--- config.mk ---
export PLATFORM = asap7
export DESIGN_NAME = regpair_sequencer
export DESIGN_NICKNAME = d
export VERILOG_FILES = /design/src/rtl/regpair_sequencer.sv
export SDC_FILE = /design/constraint.sdc
export NUM_CORES = 1
export LEC_CHECK = 0
export BUFFER_PORTS_ARGS = -buffer_cell BUFx2_ASAP7_75t_R
export CELL_PAD_IN_SITES_DETAIL_PLACEMENT = 1
export CELL_PAD_IN_SITES_GLOBAL_PLACEMENT = 2
export CORE_ASPECT_RATIO = 0.8
export CORE_MARGIN = 1
export CORE_UTILIZATION = 38
export CORNER = TC
export DETAILED_ROUTE_END_ITERATION = 8
export GPL_TIMING_DRIVEN = 0
export PLACE_DENSITY_LB_ADDON = 0.2
export SYNTH_ARGS = -nofsm -noshare
export SYNTH_HDL_FRONTEND = slang
export SYNTH_SLANG_ARGS = --single-unit
--- constraint.sdc ---
# times in ps, capacitances in fF
create_clock -name clk -period 440 [get_ports clk]
set_clock_uncertainty 5 [all_clocks]
set_input_delay 22 -clock clk [delete_from_list [all_inputs] [get_ports clk]]
set_output_delay 22 -clock clk [all_outputs]
set_load 3 [all_outputs]
--- src/rtl/regpair_sequencer.sv ---
// rtl/regpair_sequencer.sv - sequences 16-bit pair LOAD/INC/DEC/READ onto an 8-bit register file
// Optional feature macro: REGSEQ_WRAP_FLAG_EN adds the wrap output.
module regpair_sequencer #(
  parameter int PAIR_W = 2,
  parameter int DATA_W = 8
) (
  input  logic                clk,
  input  logic                rst,
  input  logic                cmd_valid,
  output logic                cmd_ready,
  input  logic [1:0]          cmd_op,
  input  logic [PAIR_W-1:0]   cmd_pair,
  input  logic [2*DATA_W-1:0] cmd_imm,
  output logic [2:0]          rf_rd_sel,
  output logic                rf_rd_en,
  input  logic [DATA_W-1:0]   rf_rd_data,
  output logic [2:0]          rf_wr_sel,
  output logic                rf_wr_en,
  output logic [DATA_W-1:0]   rf_wr_data,
  output logic                done,
  output logic                err,
  output logic [2*DATA_W-1:0] result
`ifdef REGSEQ_WRAP_FLAG_EN
  ,
  output logic                wrap
`endif
);

  localparam logic [1:0] OP_LOAD = 2'b00;
  localparam logic [1:0] OP_INC  = 2'b01;
  localparam logic [1:0] OP_DEC  = 2'b10;
  localparam logic [1:0] OP_READ = 2'b11;
  localparam logic [2*DATA_W-1:0] ONE = 1;

  typedef enum logic [2:0] {IDLE, RD_LO, RD_HI, WR_LO, WR_HI, DONE} state_t;

  state_t                state;
  logic [1:0]            op_q;
  logic [PAIR_W-1:0]     pair_q;
  logic [DATA_W-1:0]     lo_q;
  logic [2*DATA_W-1:0]   val_q;
  logic [2*DATA_W-1:0]   rd_val;
  logic [2*DATA_W-1:0]   next_val;
  logic                  rd_en_q;
  logic                  wr_en_q;
`ifdef REGSEQ_WRAP_FLAG_EN
  logic                  wrap_q;
  logic                  wrap_det;
`endif

  function automatic logic [2:0] hi_sel(input logic [PAIR_W-1:0] p);
    return 3'({p, 1'b0});
  endfunction

  function automatic logic [2:0] lo_sel(input logic [PAIR_W-1:0] p);
    return 3'({p, 1'b1});
  endfunction

  // High byte is still on rf_rd_data during RD_HI, so the new value is formed before hi is stored.
  always_comb begin
    rd_val = {rf_rd_data, lo_q};
    case (op_q)
      OP_INC:  next_val = rd_val + ONE;
      OP_DEC:  next_val = rd_val - ONE;
      default: next_val = rd_val;
    endcase
`ifdef REGSEQ_WRAP_FLAG_EN
    wrap_det = ((op_q == OP_INC) && (rd_val == '1)) || ((op_q == OP_DEC) && (rd_val == '0));
`endif
  end

  // Reset kills the enables in the same cycle so an aborted command writes nothing further.
  assign rf_rd_en = rd_en_q & ~rst;
  assign rf_wr_en = wr_en_q & ~rst;

  always_ff @(posedge clk) begin
    if (rst) begin
      state      <= IDLE;
      cmd_ready  <= 1'b1;
      rd_en_q    <= 1'b0;
      wr_en_q    <= 1'b0;
      rf_rd_sel  <= '0;
      rf_wr_sel  <= '0;
      rf_wr_data <= '0;
      done       <= 1'b0;
      err        <= 1'b0;
      result     <= '0;
      op_q       <= OP_LOAD;
      pair_q     <= '0;
      lo_q       <= '0;
      val_q      <= '0;
`ifdef REGSEQ_WRAP_FLAG_EN
      wrap_q     <= 1'b0;
      wrap       <= 1'b0;
`endif
    end else begin
      done    <= 1'b0;
      err     <= 1'b0;
      rd_en_q <= 1'b0;
      wr_en_q <= 1'b0;
`ifdef REGSEQ_WRAP_FLAG_EN
      wrap    <= 1'b0;
`endif
      case (state)
        IDLE: begin
          if (cmd_valid) begin
            op_q      <= cmd_op;
            pair_q    <= cmd_pair;
            val_q     <= cmd_imm;
            cmd_ready <= 1'b0;
`ifdef REGSEQ_WRAP_FLAG_EN
            wrap_q    <= 1'b0;
`endif
            if (cmd_pair == '1) begin
              state  <= DONE;
              done   <= 1'b1;
              err    <= 1'b1;
              result <= '0;
            end else if (cmd_op == OP_LOAD) begin
              state      <= WR_LO;
              wr_en_q    <= 1'b1;
              rf_wr_sel  <= lo_sel(cmd_pair);
              rf_wr_data <= cmd_imm[DATA_W-1:0];
            end else begin
              state     <= RD_LO;
              rd_en_q   <= 1'b1;
              rf_rd_sel <= lo_sel(cmd_pair);
            end
          end
        end
        RD_LO: begin
          lo_q      <= rf_rd_data;
          state     <= RD_HI;
          rd_en_q   <= 1'b1;
          rf_rd_sel <= hi_sel(pair_q);
        end
        RD_HI: begin
          val_q <= next_val;
          if (op_q == OP_READ) begin
            state  <= DONE;
            done   <= 1'b1;
            result <= rd_val;
          end else begin
            state      <= WR_LO;
            wr_en_q    <= 1'b1;
            rf_wr_sel  <= lo_sel(pair_q);
            rf_wr_data <= next_val[DATA_W-1:0];
`ifdef REGSEQ_WRAP_FLAG_EN
            wrap_q     <= wrap_det;
`endif
          end
        end
        WR_LO: begin
          state      <= WR_HI;
          wr_en_q    <= 1'b1;
          rf_wr_sel  <= hi_sel(pair_q);
          rf_wr_data <= val_q[2*DATA_W-1:DATA_W];
        end
        WR_HI: begin
          state  <= DONE;
          done   <= 1'b1;
          result <= val_q;
`ifdef REGSEQ_WRAP_FLAG_EN
          wrap   <= wrap_q;
`endif
        end
        DONE: begin
          state     <= IDLE;
          cmd_ready <= 1'b1;
        end
        default: begin
          state     <= IDLE;
          cmd_ready <= 1'b1;
        end
      endcase
    end
  end

endmodule

==> impl_metrics.prom, run 1 <==
# TYPE chip_impl_metric gauge
chip_impl_info{name="outcome",value="finished, final reports clean"} 1
chip_impl_metric{name="fraction_of_layout_instances_using_a_drive_strength_above_1",unit="%"} 45.4
chip_impl_metric{name="first_global_vias",unit=""} 5155
chip_impl_metric{name="place_worst_setup_slack",unit="ps"} -14.4
chip_impl_metric{name="synth-seq-area-share",unit="%"} 30.2
chip_impl_metric{name="floorplan.core_area",unit="µm²"} 164
chip_impl_metric{name="die-height",unit="µm"} 13.6
chip_impl_metric{name="fin_worst_hold_slack",unit="ps"} 1.72
chip_impl_metric{name="filler_cell_count",unit=""} 1120
chip_impl_metric{name="power.leakage",unit="nW"} 64.2
chip_impl_metric{name="finalWeightedCongestion",unit=""} 0.582
chip_impl_metric{name="syn_area",unit="µm²"} 63.7
chip_impl_metric{name="drt_drc_violations_left",unit=""} 0
chip_impl_info{name="crit_path_capture_type",value="flip-flop"} 1
chip_impl_metric{name="area_growth",unit="%"} 16.4
chip_impl_metric{name="synthesis.area_per_instance",unit="µm²"} 0.124
chip_impl_info{name="post-synth-top-count-cell",value="INVx1"} 1
chip_impl_metric{name="grt_overflow_total",unit=""} 0
chip_impl_metric{name="start_util",unit="%"} 39.0
chip_impl_metric{name="critical_path.max_fanout",unit=""} 10
chip_impl_metric{name="io_pins",unit=""} 66
chip_impl_metric{name="multi_input_comb_area",unit="µm²"} 37.7
chip_impl_info{name="startpoint_type",value="flip-flop"} 1
chip_impl_info{name="worstHoldPathType",value="input port to flip-flop"} 1
chip_impl_metric{name="detailedRoute.firstIterationViolations",unit=""} 158
chip_impl_metric{name="finalCoreUtilization",unit="%"} 45.4
chip_impl_metric{name="fmax",unit="MHz"} 2350
chip_impl_metric{name="max-vdd-ir-drop",unit="mV"} 2.21
chip_impl_metric{name="num_vias",unit=""} 5474
chip_impl_info{name="synth_top_flop_cell",value="DFFHQNx1"} 1
chip_impl_info{name="synth_largest_area_cell",value="DFFHQNx1"} 1
chip_impl_metric{name="layoutNonFillerInstCount",unit=""} 699
chip_impl_metric{name="route.detailed.vias_per_inst",unit=""} 7.83
chip_impl_metric{name="grt_max_degree",unit=""} 13
chip_impl_metric{name="clk_pin_slew",unit="ps"} 26
chip_impl_metric{name="num_rows",unit=""} 42
chip_impl_metric{name="period_utilization",unit="%"} 96.7
chip_impl_metric{name="design_area",unit="µm²"} 74.2
chip_impl_metric{name="final_hold_viol_count",unit=""} 0
chip_impl_metric{name="grt_pass1_wl",unit="µm"} 2810
chip_impl_metric{name="synthCells",unit=""} 515
chip_impl_metric{name="htree_levels",unit=""} 3
chip_impl_metric{name="worst_ep_required_time",unit="ps"} 490
chip_impl_metric{name="worstHoldPathCells",unit=""} 3
chip_impl_metric{name="r2r.worst_path.cells",unit=""} 12
chip_impl_metric{name="die_x",unit="µm"} 16.5
chip_impl_metric{name="async_flop_share",unit="%"} 0
chip_impl_metric{name="syn_nets",unit=""} 547
chip_impl_metric{name="min_period",unit="ps"} 426
chip_impl_metric{name="place.detailed.hpwl",unit="µm"} 1410
chip_impl_metric{name="tritoncts.num_buffers",unit=""} 9
chip_impl_metric{name="insertion_delay",unit="ps"} 66
chip_impl_metric{name="setup_viol",unit=""} 0
chip_impl_metric{name="slew_viol_final",unit=""} 0
chip_impl_metric{name="num-nets-final",unit=""} 642
chip_impl_metric{name="synthDistinctLibCells",unit=""} 38
chip_impl_metric{name="detail_route.wl_per_cell",unit="µm"} 2.70
chip_impl_metric{name="clockBufferDepth",unit=""} 2
chip_impl_metric{name="design.die.area",unit="µm²"} 224
chip_impl_info{name="synth.top_cells.by_count",value="INVx1 (68), DFFHQNx1 (66), OA211x2 (52), BUFx2 (38), NAND2x1 (34)"} 1
chip_impl_metric{name="powerDensity",unit="mW/mm²"} 8570
chip_impl_metric{name="cts_sinks",unit=""} 66
chip_impl_metric{name="fin_tns_setup",unit="ps"} 0
chip_impl_metric{name="fin_total_pwr",unit="mW"} 0.636
chip_impl_metric{name="maxCapViolCount",unit=""} 0
chip_impl_metric{name="worst_pin_slew",unit="ps"} 118
chip_impl_info{name="synthTopCellsByArea",value="DFFHQNx1 (30%), OA211x2 (9.5%), AOI211x1 (4.7%), INVx1 (4.7%), NAND2x1 (4.7%)"} 1
chip_impl_metric{name="postRouteWirelength",unit="µm"} 1880
chip_impl_metric{name="ys_seq_elements",unit=""} 66
chip_impl_metric{name="drt_pass1_iterations",unit=""} 4
chip_impl_metric{name="post-place-cells",unit=""} 659
chip_impl_info{name="worstSetupPathType",value="flip-flop to flip-flop"} 1
chip_impl_metric{name="yosys_warnings",unit=""} 1
chip_impl_metric{name="maxSlewHeadroom",unit="%"} 63.1
chip_impl_metric{name="portBuffers",unit=""} 60
chip_impl_metric{name="dpl_cell_area",unit="µm²"} 70.6
chip_impl_metric{name="antenna_left",unit=""} 0
chip_impl_metric{name="synthDominantCellAreaShare",unit="%"} 30.2
chip_impl_info{name="tritoncts",value="done"} 1
chip_impl_metric{name="worst_ep_arrival_time",unit="ps"} 476
chip_impl_metric{name="combined_global_route_utilization_of_all_metal_layers",unit="%"} 10.4
chip_impl_metric{name="post-route-worst-setup-slack",unit="ps"} 14.4
chip_impl_metric{name="seq_area",unit="µm²"} 19.3
chip_impl_info{name="ctsRootBufferMaster",value="BUFx4"} 1
chip_impl_metric{name="n_antenna_cell",unit=""} 0
chip_impl_info{name="grt_setup_unrepaired",value="false"} 1
-- sequential cells by signal, indices dropped and copies added, names as in the netlist --
signal and flops:
val_q 16, op_q 2, rd_en_q 1, rf_wr_sel 3
rf_rd_sel 3, rf_wr_data 8, pair_q 2, lo_q 8
cmd_ready 1, wr_en_q 1, state 3, result 16
done 1, err 1
-- placed cells by master (no fill, tap or decap), types with 13 or more instances in the layout --
cell type  instances
AND3x1            17
AO21x1            27
AO221x1           18
AOI211x1          17
AOI21x1           13
BUFx2            122
DFFHQNx1          65
INVx1             68
NAND2x1           34
NOR2x1            13
OA211x2           52
OA21x2            26
OR3x1             21
XNOR2x2           13
-- power breakdown --
group	internal (mW)	leakage, nW	switching (mW)
registers	0.221	14.9	0.0182
logic	0.121	47.4	0.147
clock network	0.0543	1.95	0.0750
-- final cells by class --
| cell class | instances | share of cell area, % |
|---|---|---|
| buffer | 46 | 5.03 |
| clock inverter | 5 | 0.865 |
| sequential | 66 | 26.0 |
| tap | 84 | 3.30 |
| multi-input combinational | 333 | 50.8 |
| timing repair buffer | 84 | 8.27 |
| clock buffer | 11 | 1.61 |
| inverter | 70 | 4.17 |
-- final timing paths --
kind	startpoint	to	slack, ps
max	op_q[1]$_SDFFE_PP0P_	val_q[12]$_SDFFE_PP0P_	14
min	cmd_valid	err$_SDFF_PP0_	2
max reg2reg	op_q[1]$_SDFFE_PP0P_	val_q[12]$_SDFFE_PP0P_	14
min reg2reg	result[8]$_SDFFE_PP0P_	result[8]$_SDFFE_PP0P_	53
-- metal layers --
metal	vias to the layer above	global-route usage (%)	wire [µm]
M6	0	0	0
M5	0	2.88	61
M4	58	2.57	167
M1	2033	-	-
M3	323	19.2	836
M7	-	0	0
M2	3060	26.0	819
-- worst max-delay path: stages, from the launching register on --
cell and delay (ps):
DFFHQNx1 58, INVx1 20, NAND2x1 13, INVx1 33
BUFx4f 40, FAx1 22, BUFx2 36, AND2x2 26
OR3x1 33, AOI221x1 29, AND4x1 44, OA21x2 28
OA31x2 25
-- timing repair --
action / CTS / global route
endpoints found under the hold margin: 18 / 4
hold buffers: 19 / 4
resized for setup: 0 / 2
setup buffers: 1 / 0
endpoints found under the setup margin: 5 / 2
-- cell families after synthesis --
family	Yosys count	share of synthesized area [%]
compound gates	183	35.8
simple gates	135	19.5
buf+inv	116	10.7
flops	66	30.2
xor+xnor	14	3.52
fa+ha+maj	1	0.320
Power figures use the tool's default switching activity.
==> run 2, diff against run 1 <==
Settings changed: BUFFER_PORTS_ARGS -buffer_cell BUFx2_ASAP7_75t_R to -buffer_cell BUFx4_ASAP7_75t_R, PLACE_DENSITY_LB_ADDON 0.2 to 0.1.
==> impl_metrics.prom, run 2 (synthesis gave the netlist of run 1 again) <==
# TYPE chip_impl_metric gauge
chip_impl_metric{name="period_utilization",unit="%"} 96.4
chip_impl_metric{name="grt_overflow_total",unit=""} 0
chip_impl_info{name="startpoint_type",value="flip-flop"} 1
chip_impl_metric{name="worst_ep_arrival_time",unit="ps"} 472
chip_impl_metric{name="max-vdd-ir-drop",unit="mV"} 2.44
chip_impl_metric{name="fmax",unit="MHz"} 2360
chip_impl_metric{name="finalCoreUtilization",unit="%"} 46.4
chip_impl_metric{name="clockBufferDepth",unit=""} 2
chip_impl_metric{name="seq_area",unit="µm²"} 19.3
chip_impl_info{name="outcome",value="finished, final reports clean"} 1
chip_impl_metric{name="worst_pin_slew",unit="ps"} 122
chip_impl_info{name="crit_path_capture_type",value="flip-flop"} 1
chip_impl_metric{name="final_hold_viol_count",unit=""} 0
chip_impl_metric{name="clk_pin_slew",unit="ps"} 24
chip_impl_metric{name="drt_drc_violations_left",unit=""} 0
chip_impl_metric{name="htree_levels",unit=""} 3
chip_impl_info{name="layout_top_registers",value="result: 16 flops, val_q: 16 flops"} 1
chip_impl_info{name="tritoncts",value="done"} 1
chip_impl_metric{name="design.die.area",unit="µm²"} 224
chip_impl_metric{name="detail_route.wl_per_cell",unit="µm"} 2.70
chip_impl_info{name="ctsRootBufferMaster",value="BUFx4"} 1
chip_impl_metric{name="grt_max_degree",unit=""} 13
chip_impl_metric{name="powerDensity",unit="mW/mm²"} 9140
chip_impl_metric{name="detailedRoute.firstIterationViolations",unit=""} 156
chip_impl_metric{name="cts_sinks",unit=""} 66
chip_impl_metric{name="floorplan.core_area",unit="µm²"} 164
chip_impl_metric{name="insertion_delay",unit="ps"} 66
chip_impl_metric{name="combined_global_route_utilization_of_all_metal_layers",unit="%"} 10.2
chip_impl_info{name="grt_setup_unrepaired",value="false"} 1
chip_impl_info{name="critical_path.reg2reg.startpoint",value="op_q[1]$_SDFFE_PP0P_"} 1
chip_impl_metric{name="largest_incremental_delay_on_the_critical_path",unit="ps"} 57
chip_impl_metric{name="critical_path.max_fanout",unit=""} 10
chip_impl_metric{name="multi_input_comb_area",unit="µm²"} 37.7
chip_impl_metric{name="maxSlewHeadroom",unit="%"} 62.0
chip_impl_info{name="ordered_list_of_cells_on_the_worst_path",value="INVx1, NAND2x1, INVx1, BUFx4f, FAx1, BUFx2, AND2x2, OR3x1, AOI221x1, AND4x1, OA21x2, OA31x2"} 1
chip_impl_info{name="layout.cells.most_common",value="BUFx4"} 1
chip_impl_metric{name="start_util",unit="%"} 39.0
chip_impl_metric{name="num_rows",unit=""} 42
chip_impl_metric{name="first_global_vias",unit=""} 4864
chip_impl_metric{name="worst_ep_required_time",unit="ps"} 488
chip_impl_metric{name="filler_cell_count",unit=""} 1085
chip_impl_metric{name="maxCapViolCount",unit=""} 0
chip_impl_metric{name="io_pins",unit=""} 66
chip_impl_metric{name="fin_tns_setup",unit="ps"} 0
chip_impl_metric{name="postRouteWirelength",unit="µm"} 1850
chip_impl_metric{name="rrSetupSlack",unit="ps"} 16
chip_impl_metric{name="finalWeightedCongestion",unit=""} 0.585
chip_impl_metric{name="grt_pass1_wl",unit="µm"} 2750
chip_impl_metric{name="fin_worst_hold_slack",unit="ps"} 1.83
chip_impl_metric{name="critPathBufInv",unit=""} 4
chip_impl_metric{name="num_vias",unit=""} 5302
chip_impl_metric{name="slew_viol_final",unit=""} 0
chip_impl_metric{name="area_growth",unit="%"} 18.9
chip_impl_metric{name="power.leakage",unit="nW"} 68.9
chip_impl_metric{name="setup_viol",unit=""} 0
chip_impl_info{name="cp-startpoint",value="op_q[1]$_SDFFE_PP0P_"} 1
chip_impl_metric{name="route.detailed.vias_per_inst",unit=""} 7.74
chip_impl_info{name="critPathTopFamily",value="buffers and inverters"} 1
chip_impl_metric{name="portBuffers",unit=""} 60
chip_impl_info{name="worstSetupPathType",value="flip-flop to flip-flop"} 1
chip_impl_info{name="worstHoldPathType",value="input port to flip-flop"} 1
chip_impl_info{name="critical-path-slowest-cell",value="DFFHQNx1"} 1
chip_impl_info{name="critical-path-top-cell-by-count",value="INVx1"} 1
chip_impl_metric{name="drt_pass1_iterations",unit=""} 6
chip_impl_metric{name="antenna_left",unit=""} 0
chip_impl_metric{name="die_x",unit="µm"} 16.5
chip_impl_metric{name="tritoncts.num_buffers",unit=""} 9
chip_impl_metric{name="num-nets-final",unit=""} 628
chip_impl_metric{name="die-height",unit="µm"} 13.6
chip_impl_metric{name="min_period",unit="ps"} 424
chip_impl_info{name="hold_path.startpoint",value="cmd_imm[8]"} 1
chip_impl_metric{name="fraction_of_layout_instances_using_a_drive_strength_above_1",unit="%"} 44.1
chip_impl_metric{name="n_antenna_cell",unit=""} 0
chip_impl_metric{name="place.detailed.hpwl",unit="µm"} 1420
chip_impl_info{name="most-common-layout-cells",value="BUFx4 (69), INVx1 (68), DFFHQNx1 (65)"} 1
run 2: layer usage:
| metal | global-route usage (%) | wire length [µm] | vias to the layer above | part of all wire (%) |
|---|---|---|---|---|
| M1 | - | - | 2005 | - |
| M5 | 2.15 | 48 | 0 | 2.6 |
| M2 | 26.6 | 824 | 2947 | 44 |
| M7 | 0 | 0 | - | 0 |
| M4 | 2.44 | 156 | 54 | 8.4 |
| M3 | 18.6 | 822 | 296 | 44 |
| M6 | 0 | 0 | 0 | 0 |
run 2: final cells by class:
class	instances	share of cell area [%]
Buffer	46	4.92
Clock buffer	14	3.06
Clock inverter	2	0.519
Inverter	70	4.08
Multi-Input combinational cell	333	49.7
Sequential cell	66	25.4
Tap cell	84	3.23
Timing Repair Buffer	70	9.06
run 2: path summary, 6_finish.rpt:
kind,end,cells past startpoint
setup / recovery,val_q[12]$_SDFFE_PP0P_,12
hold / removal,val_q[8]$_SDFFE_PP0P_,4
setup reg to reg,val_q[12]$_SDFFE_PP0P_,12
hold reg to reg,result[13]$_SDFFE_PP0P_,1
run 2: repair_timing:
action | in CTS | in global routing
gates resized for setup | 0 | 2
pin swaps | 0 | 0
endpoints found under the hold margin | 9 | 0
endpoints found under the setup margin | 5 | 3
hold buffers | 9 | 0
setup buffers | 1 | 0
run 2: per-stage QoR:
step	setup slack (ps)	cells	cell area, µm²	power (mW)
final	16.0	685	75.8	0.693
after global routing	1.15	685	75.8	0.714
after CTS	6.54	685	75.8	0.695
after detailed placement	-13.2	659	72.3	0.519
after global placement	-11.7	659	72.3	0.517
after floorplan	24.8	515	63.7	0.454
run 2: where the power goes:
part	leakage (nW)	internal [mW]	switching, mW
clock	3.48	0.107	0.0721
sequential	14.9	0.221	0.0180
combinational	50.5	0.129	0.145
total	68.9	0.457	0.235
run 2: worst reg2reg max path, stage delays in order (launching register included):
cell	delay, ps
DFFHQNx1	57
INVx1	20
NAND2x1	14
INVx1	34
BUFx4f	41
FAx1	24
BUFx2	35
AND2x2	26
OR3x1	32
AOI221x1	29
AND4x1	44
OA21x2	28
OA31x2	25
==> run 3, diff against run 2 <==
Settings changed: CORE_ASPECT_RATIO 0.8 to 1.4, CORE_UTILIZATION 38 to 35.
Clock period 440 ps to 526 ps, I/O delays scaled along.
==> impl_metrics.prom, run 3 (synthesis gave the netlist of run 1 again) <==
# TYPE chip_impl_metric gauge
chip_impl_metric{name="worst_pin_slew",unit="ps"} 117
chip_impl_metric{name="tritoncts.num_buffers",unit=""} 9
chip_impl_metric{name="design.die.area",unit="µm²"} 241
chip_impl_metric{name="maxCapViolCount",unit=""} 0
chip_impl_metric{name="portBuffers",unit=""} 60
chip_impl_metric{name="final_hold_viol_count",unit=""} 0
chip_impl_metric{name="combined_global_route_utilization_of_all_metal_layers",unit="%"} 9.71
chip_impl_metric{name="multi_input_comb_area",unit="µm²"} 37.7
chip_impl_metric{name="first_global_vias",unit=""} 5081
chip_impl_metric{name="die-height",unit="µm"} 18.0
chip_impl_info{name="crit_path_capture_type",value="flip-flop"} 1
chip_impl_metric{name="ctsHoldBuffers",unit=""} 5
chip_impl_metric{name="grt_overflow_total",unit=""} 0
chip_impl_metric{name="drt_pass1_iterations",unit=""} 4
chip_impl_metric{name="cts_sinks",unit=""} 66
chip_impl_metric{name="dpl_cell_area",unit="µm²"} 73.2
chip_impl_metric{name="start_util",unit="%"} 35.9
chip_impl_metric{name="htree_levels",unit=""} 3
chip_impl_metric{name="slew_viol_final",unit=""} 0
chip_impl_metric{name="place_worst_setup_slack",unit="ps"} 69.7
chip_impl_metric{name="seq_power_share",unit="%"} 34.5
chip_impl_metric{name="die_x",unit="µm"} 13.4
chip_impl_metric{name="num_vias",unit=""} 5208
chip_impl_info{name="worstSetupPathType",value="flip-flop to flip-flop"} 1
chip_impl_metric{name="io_pins",unit=""} 66
chip_impl_metric{name="p_sw",unit="mW"} 0.194
chip_impl_metric{name="place.detailed.hpwl",unit="µm"} 1470
chip_impl_metric{name="worst_ep_arrival_time",unit="ps"} 502
chip_impl_metric{name="route.m4.wl",unit="µm"} 83
chip_impl_metric{name="postRouteWirelength",unit="µm"} 1890
chip_impl_metric{name="fmax",unit="MHz"} 2200
chip_impl_metric{name="postCtsResizedCells",unit=""} 0
chip_impl_metric{name="worst_ep_required_time",unit="ps"} 573
chip_impl_metric{name="num-nets-final",unit=""} 626
chip_impl_metric{name="detailedRoute.firstIterationViolations",unit=""} 139
chip_impl_metric{name="cell_internal_pwr",unit="mW"} 0.389
chip_impl_metric{name="power.leakage",unit="nW"} 68.7
chip_impl_metric{name="switching_share",unit="%"} 33.2
chip_impl_metric{name="wl_m3",unit="µm"} 1010
chip_impl_metric{name="maxSlewHeadroom",unit="%"} 63.4
chip_impl_info{name="ctsRootBufferMaster",value="BUFx4"} 1
chip_impl_metric{name="filler_cell_count",unit=""} 1152
chip_impl_metric{name="floorplan.core_area",unit="µm²"} 178
chip_impl_metric{name="post-route-worst-setup-slack",unit="ps"} 71.3
chip_impl_metric{name="antenna_left",unit=""} 0
chip_impl_metric{name="min_period",unit="ps"} 455
chip_impl_metric{name="drt_drc_violations_left",unit=""} 0
chip_impl_metric{name="detail_route.wl_per_cell",unit="µm"} 2.64
chip_impl_metric{name="design_area",unit="µm²"} 76.4
chip_impl_info{name="layout_top_registers",value="result: 16 flops, val_q: 16 flops"} 1
chip_impl_metric{name="setup_viol",unit=""} 0
chip_impl_metric{name="critical_path.max_fanout",unit=""} 10
chip_impl_metric{name="seq_area",unit="µm²"} 19.2
chip_impl_metric{name="n_antenna_cell",unit=""} 0
chip_impl_metric{name="fraction_of_layout_instances_using_a_drive_strength_above_1",unit="%"} 43.7
chip_impl_info{name="layout.cells.most_common",value="BUFx4"} 1
chip_impl_info{name="tritoncts",value="done"} 1
chip_impl_info{name="outcome",value="finished, final reports clean"} 1
chip_impl_metric{name="area_growth",unit="%"} 19.9
chip_impl_metric{name="combinationalPowerShare",unit="%"} 39.0
chip_impl_metric{name="fin_tns_setup",unit="ps"} 0
chip_impl_info{name="most-common-layout-cells",value="BUFx4 (69), INVx1 (68), DFFHQNx1 (66)"} 1
chip_impl_metric{name="clk_pin_slew",unit="ps"} 23
chip_impl_metric{name="clockPowerShare",unit="%"} 26.5
chip_impl_metric{name="grt_max_degree",unit=""} 12
chip_impl_metric{name="grt_pass1_wl",unit="µm"} 2840
chip_impl_info{name="worstHoldPathType",value="input port to flip-flop"} 1
chip_impl_metric{name="postCtsSetupBuffers",unit=""} 0
chip_impl_metric{name="powerDensity",unit="mW/mm²"} 7640
chip_impl_info{name="grt_setup_unrepaired",value="false"} 1
chip_impl_metric{name="route.detailed.vias_per_inst",unit=""} 7.28
chip_impl_metric{name="finalWeightedCongestion",unit=""} 0.582
chip_impl_metric{name="num_rows",unit=""} 58
chip_impl_info{name="startpoint_type",value="flip-flop"} 1
chip_impl_metric{name="clockBufferDepth",unit=""} 2
chip_impl_metric{name="m2Wirelength",unit="µm"} 751
chip_impl_metric{name="period_utilization",unit="%"} 86.4
chip_impl_metric{name="fin_total_pwr",unit="mW"} 0.584
chip_impl_metric{name="max-vdd-ir-drop",unit="mV"} 1.64
chip_impl_metric{name="insertion_delay",unit="ps"} 64
[run 3: cell types whose count changed in the layout (fill, tap and decap cells not counted)]
| cell | before | now |
|---|---|---|
| BUFx10 | 2 | 3 |
| BUFx4f | 2 | 1 |
| CKINVDCx5p33 | 1 | 0 |
| DFFHQNx1 | 65 | 66 |
| DFFHQNx2 | 1 | 0 |
| INVx3 | 1 | 0 |
[run 3: critical path: stages, from the launching register on]
cell and delay (ps):
DFFHQNx1 73, INVx1 27, NAND2x1 15, INVx1 34, BUFx3 43, FAx1 24
BUFx2 36, AND2x2 26, OR3x1 33, AOI221x1 29, AND4x1 43, OA21x2 27
OA31x2 25
[run 3: metal layers]
metal | share of wire, % | global-route usage, %
M6 | 0 | 0
M5 | 2.5 | 2.41
M3 | 53 | 21.6
M7 | 0 | 0
M4 | 4.4 | 1.91
M2 | 40 | 20.8
[run 3: power by group through the flow]
stage	registers (mW)	clock network [mW]	logic, mW
CTS	0.201	0.157	0.229
floorplan	0.204	0	0.176
global placement	0.207	0	0.226
detailed placement	0.207	0	0.227
global route	0.202	0.162	0.238
finish	0.201	0.155	0.228
[run 3: stage by stage]
step / hold slack [ps] / util (%) / std cells
global placement: 53.3 / 41.2 / 691
finish: 4.02 / 43.0 / 715
CTS: 0.0181 / 42.9 / 712
floorplan: 35.7 / - / 515
global route: 1.29 / 43.0 / 715
detailed placement: 53.0 / 41.2 / 691
[run 3: path summary, 6_finish.rpt]
path	from	end	slack [ps]	depth (start not counted)
worst max-delay path	op_q[1]$_SDFFE_PP0P_	val_q[12]$_SDFFE_PP0P_	71	12
worst min-delay path	rf_rd_data[5]	lo_q[5]$_SDFFE_PP0P_	4	2
worst max register to register	op_q[1]$_SDFFE_PP0P_	val_q[12]$_SDFFE_PP0P_	71	12
worst min register to register	result[15]$_SDFFE_PP0P_	result[15]$_SDFFE_PP0P_	53	1
[run 3: area by class of cell]
class	instances	share of cell area (%)
timing repair buffer	68	8.78
multi-input combinational	333	49.3
buffer	46	4.85
tap	116	4.43
clock buffer	16	3.40
sequential	66	25.2
inverter	70	4.05
